$ cat src/rtl/freq_disp_pkg.sv
// Shared definitions for the frequency display: segment patterns, digit decoder, FSM states.
// Latency: n/a (types, constants and a pure function only).
// Backpressure: n/a.
//
// Segment patterns are active-low, bit [7] = dp, bits [6:0] = g..a; dp is off in every pattern.
package freq_disp_pkg;

    typedef enum logic [1:0] {
        IDLE,
        CONV,
        LOAD
    } state_t;

    localparam logic [7:0] SEG_DASH  = 8'hBF;
    localparam logic [7:0] SEG_BLANK = 8'hFF;

    localparam logic [7:0] SEG_DIGIT [0:9] = '{
        8'hC0, 8'hF9, 8'hA4, 8'hB0, 8'h99,
        8'h92, 8'h82, 8'hF8, 8'h80, 8'h90
    };

    // Non-decimal nibbles cannot come out of the converter; they decode to blank.
    function automatic logic [7:0] bcd2seg(input logic [3:0] nibble);
        logic [7:0] s;
        s = SEG_BLANK;
        if (nibble <= 4'd9) s = SEG_DIGIT[nibble];
        return s;
    endfunction

endpackage

$ cat src/rtl/bin2bcd_seq.sv
// Serial binary-to-BCD converter (double-dabble), one input bit per cycle, MSB first.
// Latency: start accepted in IDLE; MAX conversion cycles then one LOAD cycle (done=1), busy for MAX+1.
// Backpressure: start is ignored while busy; bcd/ovf are valid while done is high.
//
// Ports:
//   clk, rst      clock, asynchronous active-high reset
//   start, bin    request a conversion of bin (accepted only when idle)
//   busy, done    conversion in progress / result valid this cycle
//   bcd, ovf      DIGITS BCD nibbles, ovf set when the value needs more than DIGITS digits
module bin2bcd_seq
    import freq_disp_pkg::*;
#(
    parameter int MAX    = 64,
    parameter int DIGITS = 8
) (
    input  logic                  clk,
    input  logic                  rst,
    input  logic                  start,
    input  logic [MAX-1:0]        bin,
    output logic                  busy,
    output logic                  done,
    output logic [4*DIGITS-1:0]   bcd,
    output logic                  ovf
);

    localparam int BW = 4 * DIGITS;
    localparam int CW = $clog2(MAX + 1);

    state_t          state;
    state_t          state_nx;
    logic [MAX-1:0]  sh;
    logic [BW-1:0]   acc;
    logic [BW-1:0]   adj;
    logic            acc_ovf;
    logic [CW-1:0]   cnt;

    // State register
    always_ff @(posedge clk or posedge rst) begin
        if (rst) state <= IDLE;
        else     state <= state_nx;
    end

    // Next-state logic
    always_comb begin
        state_nx = state;
        case (state)
            IDLE:    if (start) state_nx = CONV;
            CONV:    if (cnt == CW'(MAX - 1)) state_nx = LOAD;
            LOAD:    state_nx = IDLE;
            default: state_nx = IDLE;
        endcase
    end

    // Outputs
    always_comb begin
        busy = (state != IDLE);
        done = (state == LOAD);
    end

    // Add-3 correction on every nibble >= 5 before the shift.
    always_comb begin
        adj = acc;
        for (int i = 0; i < DIGITS; i++) begin
            if (acc[4*i +: 4] >= 4'd5) adj[4*i +: 4] = acc[4*i +: 4] + 4'd3;
        end
    end

    // Datapath. A 1 leaving the top nibble means the value has reached 10^DIGITS;
    // the flag is sticky because the partial value only grows.
    always_ff @(posedge clk or posedge rst) begin
        if (rst) begin
            sh      <= '0;
            acc     <= '0;
            acc_ovf <= 1'b0;
            cnt     <= '0;
        end else begin
            case (state)
                IDLE: begin
                    if (start) begin
                        sh      <= bin;
                        acc     <= '0;
                        acc_ovf <= 1'b0;
                        cnt     <= '0;
                    end
                end
                CONV: begin
                    acc     <= {adj[BW-2:0], sh[MAX-1]};
                    acc_ovf <= acc_ovf | adj[BW-1];
                    sh      <= {sh[MAX-2:0], 1'b0};
                    cnt     <= cnt + 1'b1;
                end
                default: ;
            endcase
        end
    end

    assign bcd = acc;
    assign ovf = acc_ovf;

endmodule

$ cat src/rtl/freq_disp.sv
// Periodically samples frequency/point_index, converts to BCD and scans an 8-digit 7-seg display.
// Latency: sample on refresh tick, display updated MAX+1 cycles later; seg/sel registered one cycle after digit index.
// Backpressure: refresh ticks arriving while a conversion runs are dropped.
//
// Ports:
//   clk_fs       only clock
//   rst          asynchronous, active-high reset
//   frequency    binary value to display
//   point_index  number of fractional digits (0 = no decimal point)
//   seg          segments, active-low, [7]=dp, [6:0]=g..a
//   sel          digit enables, active-low, one-hot-low (digit 0 = rightmost)
//   busy         conversion in progress
//   overflow     last converted value did not fit in DIGITS digits
// Build option: define LZB_EN for leading-zero blanking; otherwise every digit is shown.
module freq_disp
    import freq_disp_pkg::*;
#(
    parameter int MAX         = 64,
    parameter int DIGITS      = 8,
    parameter int SCAN_DIV    = 100000,
    parameter int REFRESH_DIV = 10000000
) (
    input  logic              clk_fs,
    input  logic              rst,
    input  logic [MAX-1:0]    frequency,
    input  logic [3:0]        point_index,
    output logic [7:0]        seg,
    output logic [DIGITS-1:0] sel,
    output logic              busy,
    output logic              overflow
);

    localparam int BW = 4 * DIGITS;
    localparam int RW = (REFRESH_DIV > 1) ? $clog2(REFRESH_DIV) : 1;
    localparam int SW = (SCAN_DIV > 1) ? $clog2(SCAN_DIV) : 1;
    localparam int DW = (DIGITS > 1) ? $clog2(DIGITS) : 1;

    logic [RW-1:0]     refresh_cnt;
    logic              tick;
    logic              conv_busy;
    logic              conv_done;
    logic [BW-1:0]     conv_bcd;
    logic              conv_ovf;
    logic [3:0]        pidx_lat;

    logic [BW-1:0]     disp_bcd;
    logic              disp_ovf;
    logic [3:0]        disp_pidx;

    logic [SW-1:0]     scan_cnt;
    logic [DW-1:0]     digit_idx;
    logic [3:0]        cur_nib;
    logic              dp_here;
    logic [7:0]        seg_nx;
    logic [DIGITS-1:0] sel_nx;

    // Refresh timer
    always_ff @(posedge clk_fs or posedge rst) begin
        if (rst) begin
            refresh_cnt <= '0;
        end else if (refresh_cnt == RW'(REFRESH_DIV - 1)) begin
            refresh_cnt <= '0;
        end else begin
            refresh_cnt <= refresh_cnt + 1'b1;
        end
    end

    assign tick = (refresh_cnt == RW'(REFRESH_DIV - 1));

    bin2bcd_seq #(
        .MAX    (MAX),
        .DIGITS (DIGITS)
    ) u_conv (
        .clk   (clk_fs),
        .rst   (rst),
        .start (tick),
        .bin   (frequency),
        .busy  (conv_busy),
        .done  (conv_done),
        .bcd   (conv_bcd),
        .ovf   (conv_ovf)
    );

    assign busy = conv_busy;

    // point_index is captured under the same condition the converter accepts start,
    // so it always belongs to the value being converted.
    always_ff @(posedge clk_fs or posedge rst) begin
        if (rst) begin
            pidx_lat <= '0;
        end else if (tick && !conv_busy) begin
            pidx_lat <= point_index;
        end
    end

    // Display registers: all three update together so the scan never sees a mixed result.
    always_ff @(posedge clk_fs or posedge rst) begin
        if (rst) begin
            disp_bcd  <= '0;
            disp_ovf  <= 1'b0;
            disp_pidx <= '0;
        end else if (conv_done) begin
            disp_bcd  <= conv_bcd;
            disp_ovf  <= conv_ovf;
            disp_pidx <= pidx_lat;
        end
    end

    assign overflow = disp_ovf;

    // Digit scan
    always_ff @(posedge clk_fs or posedge rst) begin
        if (rst) begin
            scan_cnt  <= '0;
            digit_idx <= '0;
        end else if (scan_cnt == SW'(SCAN_DIV - 1)) begin
            scan_cnt  <= '0;
            digit_idx <= (digit_idx == DW'(DIGITS - 1)) ? '0 : digit_idx + 1'b1;
        end else begin
            scan_cnt  <= scan_cnt + 1'b1;
        end
    end

`ifdef LZB_EN
    // upper_zero: current digit and every digit to its left are zero.
    logic upper_zero;
    logic zero_run;

    always_comb begin
        zero_run   = 1'b1;
        upper_zero = 1'b0;
        for (int i = DIGITS - 1; i >= 0; i--) begin
            zero_run = zero_run & (disp_bcd[4*i +: 4] == 4'd0);
            if (i == int'(digit_idx)) upper_zero = zero_run;
        end
    end
`endif

    always_comb begin
        cur_nib = disp_bcd[4*int'(digit_idx) +: 4];
        dp_here = (disp_pidx != 4'd0) && (int'(disp_pidx) <= DIGITS - 1) &&
                  (int'(disp_pidx) == int'(digit_idx));
        seg_nx  = SEG_BLANK;
        if (disp_ovf) begin
            seg_nx = SEG_DASH;
        end else begin
            seg_nx = bcd2seg(cur_nib);
            if (dp_here) seg_nx[7] = 1'b0;
`ifdef LZB_EN
            if ((digit_idx != '0) && (int'(digit_idx) > int'(disp_pidx)) && upper_zero)
                seg_nx = SEG_BLANK;
`endif
        end
        sel_nx = ~(DIGITS'(1) << digit_idx);
    end

    // seg and sel share one register stage so they always switch on the same edge.
    always_ff @(posedge clk_fs or posedge rst) begin
        if (rst) begin
            seg <= SEG_BLANK;
            sel <= '1;
        end else begin
            seg <= seg_nx;
            sel <= sel_nx;
        end
    end

endmodule

$ cat config.mk
export PLATFORM = ihp-sg13g2
export DESIGN_NAME = freq_disp
export DESIGN_NICKNAME = d
export VERILOG_FILES = /design/src/rtl/freq_disp_pkg.sv /design/src/rtl/bin2bcd_seq.sv /design/src/rtl/freq_disp.sv
export SDC_FILE = /design/constraint.sdc
export NUM_CORES = 1
export LEC_CHECK = 0
export ABC_CLOCK_PERIOD_IN_PS = 2700
export BUFFER_PORTS_ARGS = -buffer_cell sg13g2_buf_4
export CAP_MARGIN = 30
export CORE_ASPECT_RATIO = 0.75
export CORE_MARGIN = 18
export CORE_UTILIZATION = 54
export DETAILED_ROUTE_END_ITERATION = 16
export GPL_ROUTABILITY_DRIVEN = 0
export PLACE_DENSITY = 0.79
export RECOVER_POWER = 100
export SLEW_MARGIN = 0
export SYNTH_ARGS = -nofsm -noshare
export SYNTH_HDL_FRONTEND = slang
export SYNTH_HIERARCHICAL = 1
export SYNTH_SLANG_ARGS = --single-unit
$ cat constraint.sdc
create_clock -name clk_fs -period 2.7 [get_ports clk_fs]
set_input_delay 0.54 -clock clk_fs [delete_from_list [all_inputs] [get_ports clk_fs]]
set_output_delay 0.54 -clock clk_fs [all_outputs]
set_load 0.05 [all_outputs]
$ cat ihp-sg13g2_excerpts/config.mk
# Excerpt of ihp-sg13g2/config.mk
# The design's config.mk overrides what is set with ?=.
export DONT_USE_CELLS += \
sg13g2_lgcp_1 \
sg13g2_sighold \
sg13g2_slgcp_1 \
sg13g2_dfrbp_2
export MIN_ROUTING_LAYER    ?= Metal2
export MAX_ROUTING_LAYER    ?= Metal5
$ cat ihp-sg13g2_excerpts/tech.lef
# Excerpt of ihp-sg13g2/lef/sg13g2_tech.lef
LAYER Metal2
  TYPE ROUTING ;
  DIRECTION VERTICAL ;
  PITCH 0.48 ;
  WIDTH 0.20 ;
END Metal2
LAYER Metal3
  TYPE ROUTING ;
  DIRECTION HORIZONTAL ;
  PITCH 0.42 ;
  WIDTH 0.20 ;
END Metal3
LAYER Metal4
  TYPE ROUTING ;
  DIRECTION VERTICAL ;
  PITCH 0.48 ;
  WIDTH 0.20 ;
END Metal4
LAYER Metal5
  TYPE ROUTING ;
  DIRECTION HORIZONTAL ;
  PITCH 0.42 ;
  WIDTH 0.20 ;
END Metal5
# Excerpt of ihp-sg13g2/lef/sg13g2_stdcell.lef
SITE CoreSite
  CLASS CORE ;
  SIZE 0.48 BY 3.78 ;
END CoreSite
$ cat ihp-sg13g2_excerpts/setRC.tcl
# Excerpt of ihp-sg13g2/setRC.tcl
# Resistance in kohm and capacitance in pF, per um of wire. Final timing uses extracted values instead.
set_layer_rc -layer Metal2 -resistance 2.53519E-03 -capacitance 1.69121E-04
set_layer_rc -layer Metal3 -resistance 1.54329E-03 -capacitance 1.82832E-04
set_layer_rc -layer Metal4 -resistance 6.31424E-04 -capacitance 1.66454E-04
set_layer_rc -layer Metal5 -resistance 6.84051E-04 -capacitance 8.57431E-05
set_wire_rc -signal -resistance 2.07259E-03 -capacitance 1.73072E-04
set_wire_rc -clock -resistance 2.48603E-03 -capacitance 1.44812E-04
$ cat ihp-sg13g2_excerpts/cells.lib
/* An excerpt, not the whole library; the values are those that the flow read. Cells: for some kinds
   of gate, the type with the most total area after synthesis (run 1). Some cells of the worst setup
   path after layout (run 1) are included. Some of that path's arcs have their delay table, in full.
   Other cells, attributes and tables are omitted. */
/* ihp-sg13g2/lib/sg13g2_stdcell_typ_1p20V_25C.lib */
library (sg13g2_stdcell_typ_1p20V_25C) {
  delay_model : table_lookup;
  capacitive_load_unit (1,pf);
  leakage_power_unit : "1pW";
  time_unit : "1ns";
  voltage_unit : "1V";
  input_threshold_pct_fall : 50;
  input_threshold_pct_rise : 50;
  nom_temperature : 25;
  nom_voltage : 1.2;
  output_threshold_pct_fall : 50;
  output_threshold_pct_rise : 50;
  slew_lower_threshold_pct_fall : 20;
  slew_lower_threshold_pct_rise : 20;
  slew_upper_threshold_pct_fall : 80;
  slew_upper_threshold_pct_rise : 80;
  operating_conditions (sg13g2_stdcell_typ_1p20V_25C) {
    process : 1;
    temperature : 25;
    voltage : 1.2;
  }
  lu_table_template (TIMING_DELAY_7x7ds1) {
    variable_1 : input_net_transition;
    variable_2 : total_output_net_capacitance;
  }
  cell (sg13g2_buf_1) {
    area : 7.2576;
    pin (X) {
      direction : "output";
      function : "A";
      max_capacitance : 0.3;
      timing () {
        related_pin : "A";
        timing_sense : positive_unate;
        timing_type : combinational;
        cell_rise (TIMING_DELAY_7x7ds1) {
          index_1 ("0.0186, 0.0966, 0.174, 0.3294, 0.6408, 1.263, 2.5074");
          index_2 ("0.001, 0.0234, 0.039, 0.0648, 0.108, 0.18, 0.3");
          values ( \
            "0.0497009, 0.115315, 0.158891, 0.230819, 0.350969, 0.551218, 0.884669", \
            "0.0829743, 0.149228, 0.192875, 0.26469, 0.385024, 0.585176, 0.91895", \
            "0.103788, 0.170779, 0.214343, 0.286279, 0.406452, 0.606907, 0.940268", \
            "0.132908, 0.202704, 0.246186, 0.317797, 0.437829, 0.63809, 0.971759", \
            "0.172056, 0.249008, 0.292117, 0.363637, 0.483223, 0.683356, 1.01661", \
            "0.224761, 0.315172, 0.358203, 0.429152, 0.5489, 0.747993, 1.08054", \
            "0.295565, 0.406667, 0.45348, 0.525325, 0.64542, 0.845755, 1.1786" \
          );
        }
      }
    }
    pin (A) {
      direction : "input";
      capacitance : 0.00226339;
    }
  }
  cell (sg13g2_dfrbpq_1) {
    area : 48.9888;
    cell_leakage_power : 510.516;
    pin (Q) {
      direction : "output";
      function : "IQ";
      max_capacitance : 0.3;
    }
    pin (CLK) {
      direction : "input";
      capacitance : 0.00276968;
    }
    pin (D) {
      direction : "input";
      capacitance : 0.00141962;
    }
    pin (RESET_B) {
      direction : "input";
      capacitance : 0.00508666;
    }
    ff (IQ,IQN) {
      clear : "RESET_B'";
      clocked_on : "CLK";
      next_state : "D";
    }
  }
  cell (sg13g2_mux2_1) {
    area : 18.144;
    cell_leakage_power : 246.339;
    pin (X) {
      direction : "output";
      function : "(!S*A0)+(S*A1)";
      max_capacitance : 0.3;
    }
    pin (A0) {
      direction : "input";
      capacitance : 0.00278055;
    }
    pin (A1) {
      direction : "input";
      capacitance : 0.00288461;
    }
    pin (S) {
      direction : "input";
      capacitance : 0.00505031;
    }
  }
  cell (sg13g2_nor2_1) {
    area : 7.2576;
    pin (Y) {
      direction : "output";
      function : "!(A+B)";
      max_capacitance : 0.3;
      timing () {
        related_pin : "B";
        timing_sense : negative_unate;
        timing_type : combinational;
        cell_fall (TIMING_DELAY_7x7ds1) {
          index_1 ("0.0186, 0.0966, 0.174, 0.3294, 0.6408, 1.263, 2.5074");
          index_2 ("0.001, 0.0234, 0.039, 0.0648, 0.108, 0.18, 0.3");
          values ( \
            "0.0219387, 0.0737406, 0.108211, 0.165142, 0.260506, 0.419373, 0.68405", \
            "0.0431965, 0.119781, 0.157191, 0.215366, 0.310773, 0.469518, 0.734276", \
            "0.0545436, 0.154157, 0.198188, 0.261703, 0.359724, 0.518755, 0.783124", \
            "0.0688692, 0.205559, 0.262306, 0.339533, 0.449556, 0.615191, 0.880689", \
            "0.0873237, 0.280785, 0.358076, 0.459941, 0.597672, 0.790102, 1.0737", \
            "0.10902, 0.384406, 0.495475, 0.63532, 0.822689, 1.06863, 1.40788", \
            "0.131103, 0.515321, 0.67762, 0.882984, 1.14255, 1.48329, 1.92656" \
          );
        }
      }
    }
    pin (A) {
      direction : "input";
      capacitance : 0.00304068;
    }
    pin (B) {
      direction : "input";
      capacitance : 0.00291906;
    }
  }
  cell (sg13g2_o21ai_1) {
    area : 9.072;
    cell_leakage_power : 126.64;
    pin (Y) {
      direction : "output";
      function : "!((A1+A2)*B1)";
      max_capacitance : 0.3;
    }
    pin (A1) {
      direction : "input";
      capacitance : 0.00337155;
    }
    pin (A2) {
      direction : "input";
      capacitance : 0.0033406;
    }
    pin (B1) {
      direction : "input";
      capacitance : 0.00320963;
    }
  }
}
[The excerpt's cells in the synthesized netlist (run 1)]
Instances and area
  dfrbpq_1: count 207, area of all instances 10140.7 sq um
  mux2_1: count 178, area of all instances 3229.6 sq um
  o21ai_1: count 62, area of all instances 562.5 sq um
  nor2_1: count 58, area of all instances 420.9 sq um
  buf_1: count 17, area of all instances 123.4 sq um
  other types (28): count 338, area of all instances 3898.9 sq um
  total: count 860, area of all instances 18376.0 sq um

[Slew, load and delay along the final worst setup path (run 1)]
Extracted parasitics: loads include the wires, and delays are computed at the effective capacitance, not at the whole load.
Launch
  path type: register to register
  clock arrival at the launching flip-flop: 0.2884 ns
Arc by arc
  dfrbpq_1: arc CLK -> Q, transitions rise -> rise, wire delay to the input 0.0000 ns, input transition 0.0255 ns, load 0.0185 pF, arc delay 0.2105 ns
  and4_1: arc B -> X, transitions rise -> rise, wire delay to the input 0.0002 ns, input transition 0.0826 ns, load 0.0154 pF, arc delay 0.2053 ns
  and2_1: arc B -> X, transitions rise -> rise, wire delay to the input 0.0001 ns, input transition 0.0853 ns, load 0.0195 pF, arc delay 0.1545 ns
  nand3_1: arc C -> Y, transitions rise -> fall, wire delay to the input 0.0002 ns, input transition 0.0896 ns, load 0.0131 pF, arc delay 0.1564 ns
  nor2_1: arc A -> Y, transitions fall -> rise, wire delay to the input 0.0002 ns, input transition 0.1372 ns, load 0.0194 pF, arc delay 0.1918 ns
  nor2_1: arc B -> Y, transitions rise -> fall, wire delay to the input 0.0003 ns, input transition 0.1807 ns, load 0.0070 pF, arc delay 0.0820 ns
  nor2_1: arc B -> Y, transitions fall -> rise, wire delay to the input 0.0001 ns, input transition 0.0562 ns, load 0.0322 pF, arc delay 0.2350 ns
  buf_1: arc A -> X, transitions rise -> rise, wire delay to the input 0.0010 ns, input transition 0.2751 ns, load 0.0450 pF, arc delay 0.2511 ns
  buf_1: arc A -> X, transitions rise -> rise, wire delay to the input 0.0007 ns, input transition 0.1891 ns, load 0.0567 pF, arc delay 0.2663 ns
  mux2_1: arc S -> X, transitions rise -> fall, wire delay to the input 0.0006 ns, input transition 0.2353 ns, load 0.0047 pF, arc delay 0.2161 ns
At the end point
  arrival time: 2.2608 ns
  data required time: 2.8736 ns
  setup slack: 0.6128 ns

==> results of run 1 <==
[cells by family after synthesis]
| logic type | Yosys count | share of synthesized area (%) |
|---|---|---|
| simple gates | 242 | 11.49 |
| flops | 207 | 55.18 |
| mux | 182 | 18.40 |
| compound gates | 96 | 5.005 |
| buf+inv | 82 | 5.885 |
| xor+xnor | 51 | 4.028 |
[metal layers]
metal | up-vias | GRT usage (%) | wire length [um] | share of wire [%]
Metal4 | 2 | 0 | 362 | 1.3
Metal5 | - | 0 | 8 | 0.029
Metal3 | 89 | 13.47 | 13570 | 49
Metal1 | 3470 | - | - | -
Metal2 | 2919 | 16.94 | 13760 | 50
[critical path, stage by stage (launching register included)]
cell	delay, ps
dfrbpq_1	210
and4_1	210
and2_1	150
nand3_1	160
nor2_1	190
nor2_1	80
nor2_1	240
buf_1	250
buf_1	270
mux2_1	220
[Yosys cell counts (4+ instances only)]
cell type | count | area [um^2]
a22oi_1 | 7 | 75.94
nand4_1 | 7 | 76.20
mux4_1 | 4 | 152.4
nor3_1 | 20 | 181.4
nor2_1 | 58 | 420.9
xnor2_1 | 29 | 420.9
nor2b_1 | 20 | 181.4
buf_4 | 5 | 72.58
xor2_1 | 22 | 319.3
buf_8 | 10 | 235.9
nand2_1 | 53 | 384.7
dfrbpq_1 | 207 | 10140
nand2b_1 | 9 | 81.65
buf_1 | 17 | 123.4
and4_1 | 5 | 72.58
buf_2 | 5 | 45.36
a221oi_1 | 4 | 58.06
a21oi_1 | 19 | 172.4
nand3_1 | 28 | 254.0
nand3b_1 | 7 | 88.91
buf_16 | 9 | 408.2
mux2_1 | 178 | 3230
or2_1 | 9 | 81.65
inv_1 | 36 | 196.0
nor4_1 | 6 | 65.32
or3_1 | 4 | 50.80
o21ai_1 | 62 | 562.5
and2_1 | 10 | 90.72
a21o_1 | 4 | 50.80
[worst paths after layout]
path,endpoint,slack [ps]
hold / removal,seg[7]$_DFF_PP1_,260
min in group asynchronous,disp_bcd[27]$_DFFE_PP0P_,790
setup reg to reg,u_conv/sh[37]$_DFFE_PP0P_,610
setup / recovery,u_conv/sh[37]$_DFFE_PP0P_,610
max in group asynchronous,u_conv/sh[9]$_DFFE_PP0P_,1270
hold reg to reg,seg[7]$_DFF_PP1_,260
[final cells by class]
class / instances / area (um^2) / share of cell area, %
Inverter: 36 / 196.0 / 0.9493
Multi-Input combinational cell: 571 / 7127 / 34.53
Clock inverter: 1 / 5.443 / 0.02637
Timing Repair Buffer: 177 / 1785 / 8.649
Clock buffer: 33 / 1388 / 6.724
Sequential cell: 207 / 10140 / 49.13
[registers in the layout, indices dropped and copies added (netlist names)]
register	cells
u_conv/sh	64
disp_bcd	32
u_conv/bcd	32
refresh_cnt	24
scan_cnt	17
seg	8
sel	8
u_conv/cnt	7
disp_pidx	4
pidx_lat	4
digit_idx	3
u_conv/state	2
overflow	1
u_conv/ovf	1
[power by group through the flow]
stage	combinational [mW]	clock, mW	sequential, mW
6_report	0.135	2.48	4.12
5_1_grt	0.146	2.62	4.12
4_1_cts	0.136	2.51	4.12
3_5_place_dp	0.135	0	4.16
3_3_place_gp	0.134	0	4.16
2_1_floorplan	0.0540	0	4.17
==> results.md, run 1 <==
- Status: finished, final reports clean
- Setup violators final: 0
- Final period util: between 70 and 80%
- Hold WS: approximately 260 ps
- CTS resizes: 0
- Core Region: approximately 0.034 mm^2
- Hold_buf cts: 0
- Setup crit end kind: flip-flop
- CP Data Arrival Time: ~2300 ps
- FMAX: between 400 and 500 MHz
- Setup CP Type: reg -> reg
- Max-fanout violation count: 0
- Placed Instance Area: just under 0.02 mm^2
- Vias in the first global route: slightly above 7k
- Final Hold Viols: 0
- Synthesized Nets: 930
- Max Fanout on Critical Path: 8
- Total wire length: about 28,000 um
- Layout Area Growth over Synthesis: 12.33%
- Register area share after synthesis: roughly 55%
- Commonest non-fill, non-tap cell in the layout: dfrbpq_1
- Die W: 249.0 um
- Root Driver: buf_8
- Max Cap Viol: 0
- Worst Hold Depth: 1
- Mapped Area: between 0.015 and 0.02 mm^2
- Total GRT Usage: around 7.5%
- Dpl cells: between 900 and 1k
- DRT Pass-1 Iters: 4
- Die Ht: between 150 and 200 um
- Flop and latch count out of synthesis: slightly above 200
- Clock Skew: between 7 and 8 ps
- Worst Hold Class: reg -> reg
- Crit start category: flip-flop
- Gate power share: about 2.0%
- FF-to-FF Start: refresh_cnt[1]$_DFF_PP0_
- GR Overflow Total: 0
- Slew @ Worst Pin: roughly 740 ps
- Clock share of power: about 37%
- Number of setup buffers added after CTS: 0
- PD cells: 326.6 mW/mm^2
- DR WL/cell: roughly 27 um
- Sw frac: a little over an eighth
- Final Instance Count excl. Fillers: between 1k and 1.5k
- Ys Warns: 4
- Clk buf depth: 3
- Port Buffers: 87
- # fillers: between 1.5k and 2k
- Worst vdd ir: 5786 uV
- Die area: slightly below 0.05 mm^2
- Design Power: just under 7 mW
- Max_slew headroom: a little over two thirds
- Leakage dissipation: approximately 960 nW
- Initial antenna violation count: 0
- Crit. Startpoint: refresh_cnt[1]$_DFF_PP0_
- Post-Synthesis Cells: between 800 and 900
- Global-route wire length before repair: roughly 45,000 um
- Number of CTS-inserted buffers: 31
- TritonCTS clock tree: built
- RSZ-0062 raised after global routing: false
- Post-layout net count: approximately 1.1k
- Main synth FF type: dfrbpq_1
- Core Rows: 42
- Sequential Power Share: 61.1%
- Clock-pin transition on the worst setup and hold timing paths: roughly 30 ps
- Initial core utilization: between 50% and 60%
- Vias post-DR: about 6.5k
- Largest net degree at the start of global routing: 9
- Htree depth: 2
- Hold Crit Start: disp_pidx[3]$_DFFE_PP0P_
- Most frequent cells in the layout: 207 x dfrbpq_1, 178 x mux2_1, 108 x buf_1
- Fin crit period: ~2100 ps
- I/O pin count: a little under 90
- P_sw: 0.9098 mW
- Final WS setup: 612.7 ps
- Count of cell types in the netlist: 33
- TritonCTS sink count: between 200 and 250
- Antenna-violating nets left: 0
- Residual DRC: 0
- Internal: between 5 and 6 mW
- Initial DRC Count: 291
- Ratio of cells with drive above 1 in the final layout: 9.854%
- Required time worst endpoint: roughly 2900 ps
- Design Area, Final: a little over 0.02 mm^2
- Tap Cells: 0
- Setup TNS: 0 ps
- # diodes: 0
- Via density: 6.322
- Hpwl dp: roughly 21,000 um
- Worst skew pair latency: between 200 and 300 ps
- Final Max Tran Viols: 0
- Syn avg cell area: 21.37 um^2
- Core Util, Final: between 60% and 70%
- Post-place setup slack: ~800 ps
- Register-to-Register Path Depth: 9
No activity file was read; power rests on OpenSTA's default activity.
==> inputs of run 2 (changes only) <==
--- a/config.mk
+++ b/config.mk
@@ -5,15 +5,15 @@
 export SDC_FILE = /design/constraint.sdc
 export NUM_CORES = 1
 export LEC_CHECK = 0
-export ABC_CLOCK_PERIOD_IN_PS = 2700
+export ABC_CLOCK_PERIOD_IN_PS = 2200
 export BUFFER_PORTS_ARGS = -buffer_cell sg13g2_buf_4
 export CAP_MARGIN = 30
 export CORE_ASPECT_RATIO = 0.75
 export CORE_MARGIN = 18
-export CORE_UTILIZATION = 54
+export CORE_UTILIZATION = 55
 export DETAILED_ROUTE_END_ITERATION = 16
 export GPL_ROUTABILITY_DRIVEN = 0
-export PLACE_DENSITY = 0.79
+export PLACE_DENSITY = 0.77
 export RECOVER_POWER = 100
 export SLEW_MARGIN = 0
 export SYNTH_ARGS = -nofsm -noshare
==> constraint.sdc (replaced) <==
create_clock -name clk_fs -period 2.2 [get_ports clk_fs]
set_input_delay 0.44 -clock clk_fs [delete_from_list [all_inputs] [get_ports clk_fs]]
set_output_delay 0.44 -clock clk_fs [all_outputs]
set_load 0.05 [all_outputs]
==> results.md, run 2 (same netlist as run 1, synthesis figures left out) <==
- Max_slew headroom: roughly three quarters
- Residual DRC: 0
- Max Cap Viol: 0
- Largest Register: u_conv/sh
- Final period util: between 80% and 90%
- Setup violators final: 0
- Setup CP Type: reg -> reg
- TritonCTS sink count: 207
- Required time worst endpoint: 2380 ps
- Initial antenna violation count: 0
- Setup TNS: 0 ps
- Register-to-Register Path Depth: 9
- Number of setup buffers added after CTS: 0
- Port Buffers: slightly below 90
- Total wire length: approximately 27,000 um
- PD cells: about 400 mW/mm^2
- Final WS setup: 242.6 ps
- Die area: a little under 0.05 mm^2
- Final Max Tran Viols: 0
- Worst skew pair latency: slightly below 300 ps
- Setup crit end kind: flip-flop
- DR WL/cell: roughly 26 um
- Hpwl dp: between 20,000 and 25,000 um
- Root Driver: buf_8
- Core Region: ~0.033 mm^2
- RSZ-0062 raised after global routing: false
- Layout Area Growth over Synthesis: 12.45%
- Hold Path End: seg[7]$_DFF_PP1_
- Number of CTS-inserted buffers: 31
- Reg2reg setup slack: between 200 and 250 ps
- Slew @ Worst Pin: 641.2 ps
- Clk buf depth: 3
- Clock Skew: between 8 and 9 ps
- FF-to-FF Start: refresh_cnt[0]$_DFF_PP0_
- Status: finished, final reports clean
- Worst Hold Class: reg -> reg
- DR WL Metal3: roughly 13,000 um
- Fin crit period: approximately 2000 ps
- Routed Metal2 length: between 10,000 and 15,000 um
- Max Fanout on Critical Path: 8
- Die W: between 200 and 250 um
- I/O pin count: around 90
- CP Data Arrival Time: ~2100 ps
- Via density: 6.249
- Largest net degree at the start of global routing: 9
- Worst vdd ir: 6391 uV
- FMAX: about 510 MHz
- Tap Cells: 0
- Leakage dissipation: approximately 890 nW
- Vias post-DR: between 6k and 7k
- Global-route wire length before repair: 44,010 um
- Htree depth: 2
- Most frequent cells in the layout: 207 x dfrbpq_1, 178 x mux2_1, 111 x buf_1
- Crit start category: flip-flop
- Commonest non-fill, non-tap cell in the layout: dfrbpq_1
- Total GRT Usage: under 10%
- DRT Pass-1 Iters: 4
- Routed wl Metal4: approximately 150 um
- CTS resizes: 0
- Hold_buf cts: 0
- Post-place setup slack: 228.3 ps
- Clock-pin transition on the worst setup and hold timing paths: 30 ps
- Max-fanout violation count: 0
- Initial DRC Count: about 240
- GR Overflow Total: 0
- Ratio of cells with drive above 1 in the final layout: around 9.8%
- Worst Hold Depth: 1
- Core Rows: 41
- Hold Crit Start: disp_pidx[3]$_DFFE_PP0P_
- Post-layout net count: about 1.1k
- Final Hold Viols: 0
- TritonCTS clock tree: built
- Die Ht: between 150 and 200 um
- Number of flip-flops in the largest register: 64
- # diodes: 0
- Initial core utilization: a little under three fifths
- Vias in the first global route: around 7k
- # fillers: approximately 1.6k
- Antenna-violating nets left: 0
- R2R Path End: u_conv/sh[9]$_DFFE_PP0P_
run 2: cell type report:
class,instances,area [um^2],area share (%)
flip-flops and latches,207,10140,49.07
clock buffers,33,1388,6.717
multi-input cells,571,7127,34.49
clock inverters,1,5.443,0.02634
repair buffers,180,1807,8.745
inverters,36,196.0,0.9483
run 2: layer usage:
| metal | vias up | GRT usage [%] | share of wire (%) |
|---|---|---|---|
| Metal1 | 3475 | - | - |
| Metal2 | 2903 | 17.20 | 50 |
| Metal3 | 46 | 13.42 | 50 |
| Metal4 | 0 | 0 | 0.57 |
| Metal5 | - | 0 | 0 |
run 2: how the worst max path moves through the flow:
stage                                  start                         to  cells past startpoint
floorplan                                rst  u_conv/bcd[0]$_DFFE_PP0P_                      1
global placement    refresh_cnt[1]$_DFF_PP0_  u_conv/sh[12]$_DFFE_PP0P_                      9
detailed placement  refresh_cnt[0]$_DFF_PP0_  u_conv/sh[11]$_DFFE_PP0P_                      9
CTS                 refresh_cnt[0]$_DFF_PP0_   u_conv/sh[9]$_DFFE_PP0P_                      9
global route        refresh_cnt[0]$_DFF_PP0_  u_conv/sh[23]$_DFFE_PP0P_                      9
finish              refresh_cnt[0]$_DFF_PP0_   u_conv/sh[9]$_DFFE_PP0P_                      9
run 2: stage by stage:
stage                     cells  power (mW)  area (um^2)  hold WS (ps)  util, %
final                      1028       8.263        20660         269.3    63.28
after global placement      994       5.265        19440         252.6    59.53
after floorplan             860       5.172        18380         238.8        -
after global routing       1028       8.436        20660         279.9    63.28
after detailed placement    994       5.266        19440         261.6    59.53
after CTS                  1028       8.293        20830         269.3    63.79
run 2: power by group:
part | switching (mW) | internal [mW]
registers | 0 | 5.06
logic | 0.0713 | 0.0918
clock network | 1.03 | 2.01
run 2: critical path: stages, from the launching register on:
cell	delay, ps
dfrbpq_1	220
and4_1	200
and2_1	150
nand3_1	140
nor2_1	240
nor2_1	90
nor2_1	110
buf_1	220
buf_1	260
mux2_1	210
==> inputs of run 3 (changes only) <==
--- a/config.mk
+++ b/config.mk
@@ -5,6 +5,7 @@
 export SDC_FILE = /design/constraint.sdc
 export NUM_CORES = 1
 export LEC_CHECK = 0
+export ABC_AREA = 1
 export ABC_CLOCK_PERIOD_IN_PS = 2200
 export BUFFER_PORTS_ARGS = -buffer_cell sg13g2_buf_4
 export CAP_MARGIN = 30
==> results.md, run 3 <==
- Max-fanout violation count: 0
- Ys Warns: 4
- DR WL/cell: around 24 um
- Post-Synthesis Cells: ~1.1k
- Slowest CP cell: nand4_1
- Cells along the critical path: nand2_1, nor3_2, nand4_1, nor3_2, nand4_1, nor3_2, nand2_1, nor2_2, nand2b_2, xnor2_1
- Total GRT Usage: ~8%
- Clock share of power: between 30% and 40%
- Worst vdd ir: between 10,000 and 15,000 uV
- List of most frequent post-synthesis cells: 207 x dfrbpq_1, 176 x nand2_1, 159 x inv_1, 111 x o21ai_1, 71 x a22oi_1
- Hpwl dp: approximately 22,000 um
- CP top delay family: simple AND/OR/NAND/NOR gates
- FMAX: between 500 and 600 MHz
- Placed Instance Area: around 0.019 mm^2
- Layout Area Growth over Synthesis: 13.53%
- Design Area, Final: 0.02053 mm^2
- Worst Hold Class: reg -> reg
- Vias in the first global route: a little under 8k
- Total wire length: 29,280 um
- Commonest non-fill, non-tap cell in the layout: dfrbpq_1
- Root Driver: buf_8
- Setup TNS: 0 ps
- Post-layout net count: 1,302
- Vias post-DR: 7,462
- Number of setup buffers added after CTS: 0
- Clock Skew: between 4 and 5 ps
- DRT Pass-1 Iters: 5
- Leakage dissipation: between 800 and 900 nW
- Number of flip-flops in the largest register: between 60 and 70
- Crit start category: flip-flop
- Die area: between 0.04 and 0.05 mm^2
- CP Data Arrival Time: 2120 ps
- Seq. cell area: approximately 0.010 mm^2
- P_sw: 1.110 mW
- Final Hold Viols: 0
- I/O pin count: 88
- CP peak stage delay: roughly 270 ps
- Slew @ Worst Pin: 311.3 ps
- TritonCTS sink count: slightly above 200
- Hold_buf cts: 0
- Internal: around 7 mW
- Synthesized Nets: approximately 1.1k
- Grt peak-use layer: Metal2
- Required time worst endpoint: between 2000 and 2500 ps
- Final period util: about nine tenths
- Initial DRC Count: around 330
- Ratio of cells with drive above 1 in the final layout: 12.90%
- Main synth FF type: dfrbpq_1
- Htree depth: 2
- Residual DRC: 0
- Core Region: ~0.032 mm^2
- GR Overflow Total: 0
- Largest Register: u_conv/sh
- Tap Cells: 0
- Worst path most repeated cell: nor3_2
- # diodes: 0
- Final WS setup: between 200 and 300 ps
- Final Max Tran Viols: 0
- Largest net degree at the start of global routing: 9
- Die W: 245.4 um
- Clock-pin transition on the worst setup and hold timing paths: roughly 30 ps
- Grt Metal3 use: between 10% and 20%
- Count of cell types in the netlist: 34
- Setup crit end kind: flip-flop
- Fin crit period: about 2000 ps
- Most frequent cells in the layout: 207 x dfrbpq_1, 177 x nand2_1, 163 x inv_1
- Multi-input logic area: about 0.0061 mm^2
- Flop and latch count out of synthesis: roughly 210
- Gate power share: under 10%
- TritonCTS clock tree: built
- Global-route wire length before repair: 48,140 um
- RSZ-0062 raised after global routing: false
- Register area share after synthesis: between 50% and 60%
- Max Cap Viol: 0
- Initial core utilization: around 56%
- Most frequent cell after synthesis: dfrbpq_1
- Setup violators final: 0
- Worst skew pair latency: 290 ps
- Metal2 usage in global routing: 19.00%
- Max Fanout on Critical Path: 5
- Via density: between 6 and 7
- CTS resizes: 0
- Clk buf depth: 3
- Port Buffers: a little under 90
- Number of CTS-inserted buffers: 31
- Sequential Power Share: approximately 61%
- # fillers: 1,579
- Mapped Area: 0.01808 mm^2
- Top cell type's share of synthesized area: between 50 and 60%
- Initial antenna violation count: 0
- Post-place setup slack: around 210 ps
- Sw frac: around 14%
- Core Rows: a little over 40
- Max_slew headroom: between 80 and 90%
- GR Layer Usage Metal4: 0.05695%
- PD cells: between 300 and 400 mW/mm^2
- Worst Path Buf+Inv: 0
- Die Ht: 193.0 um
- Setup CP Type: reg -> reg
- Status: finished, final reports clean
- Largest cells by area after synthesis: dfrbpq_1 56%, nand2_1 7.1%, o21ai_1 5.6%
- Antenna-violating nets left: 0
- Syn avg cell area: around 17 um^2
- Largest area contributor in the netlist: dfrbpq_1
## run 3: cell types whose count changed in the layout (fill, tap and decap cells not counted), sizes merged, moves of 15 or more
| cell | delta |
|---|---|
| inv | +136 |
| xor2 | -15 |
| mux2 | -144 |
| nand2 | +151 |
| o21ai | +49 |
| a22oi | +64 |
## run 3: final cells by class
type | count | share of cell area [%]
Multi-Input combinational cell | 628 | 29.74
Inverter | 172 | 4.685
Timing Repair Buffer | 192 | 9.379
Sequential cell | 207 | 49.40
Clock buffer | 33 | 6.762
Clock inverter | 1 | 0.02652
## run 3: per-layer routing
| metal | vias up | routed length, um |
|---|---|---|
| Metal5 | - | 0 |
| Metal2 | 3376 | 14600 |
| Metal1 | 3966 | - |
| Metal3 | 120 | 14250 |
| Metal4 | 0 | 440 |
## run 3: kinds of logic (layout without fill, tap and decap cells)
kind of cell	Yosys count	count (layout)	synth area share, %
AND/OR/NAND/NOR	350	350	16.31
buffers and inverters	216	398	10.11
AO/OA/AOI/OAI	211	211	11.43
flip-flops	207	207	56.09
multiplexers	34	34	3.412
XOR/XNOR	33	33	2.650
## run 3: power groups by stage
stage	clock network [mW]	registers, mW	logic [mW]
finish	3.05	4.89	0.132
global route	3.21	4.89	0.142
CTS	3.08	4.89	0.135
detailed placement	0	4.93	0.134
global placement	0	4.93	0.134
floorplan	0	4.94	0.0368
## run 3: path summary, 6_finish.rpt
check | depth (start not counted) | slack, ps | startpoint | end
worst max-delay path | 10 | 260 | refresh_cnt[0]$_DFF_PP0_ | refresh_cnt[21]$_DFF_PP0_
worst min-delay path | 1 | 260 | disp_pidx[3]$_DFFE_PP0P_ | seg[7]$_DFF_PP1_
worst max register to register | 10 | 260 | refresh_cnt[0]$_DFF_PP0_ | refresh_cnt[21]$_DFF_PP0_
worst min register to register | 1 | 260 | disp_pidx[3]$_DFFE_PP0P_ | seg[7]$_DFF_PP1_
max in group asynchronous | 5 | 850 | rst | u_conv/sh[5]$_DFFE_PP0P_
min in group asynchronous | 2 | 620 | rst | refresh_cnt[11]$_DFF_PP0_
## run 3: worst register-to-register path, stage delays in order, from the launching register on
cell      delay, ps
dfrbpq_1        200
nand2_1         110
nor3_2          170
nand4_1         270
nor3_2          170
nand4_1         260
nor3_2          190
nand2_1         150
nor2_2          130
nand2b_2         80
xnor2_1         100
## run 3: through the flow
step           cells  hold WS [ps]  util [%]  total power, mW
2_1_floorplan   1051         237.6         -            4.974
3_3_place_gp    1199         257.6     59.61            5.068
3_5_place_dp    1199         256.9     59.61            5.067
4_1_cts         1233         263.5     63.91            8.107
5_1_grt         1233         276.7     63.43            8.244
6_report        1233         261.6     63.43            8.077
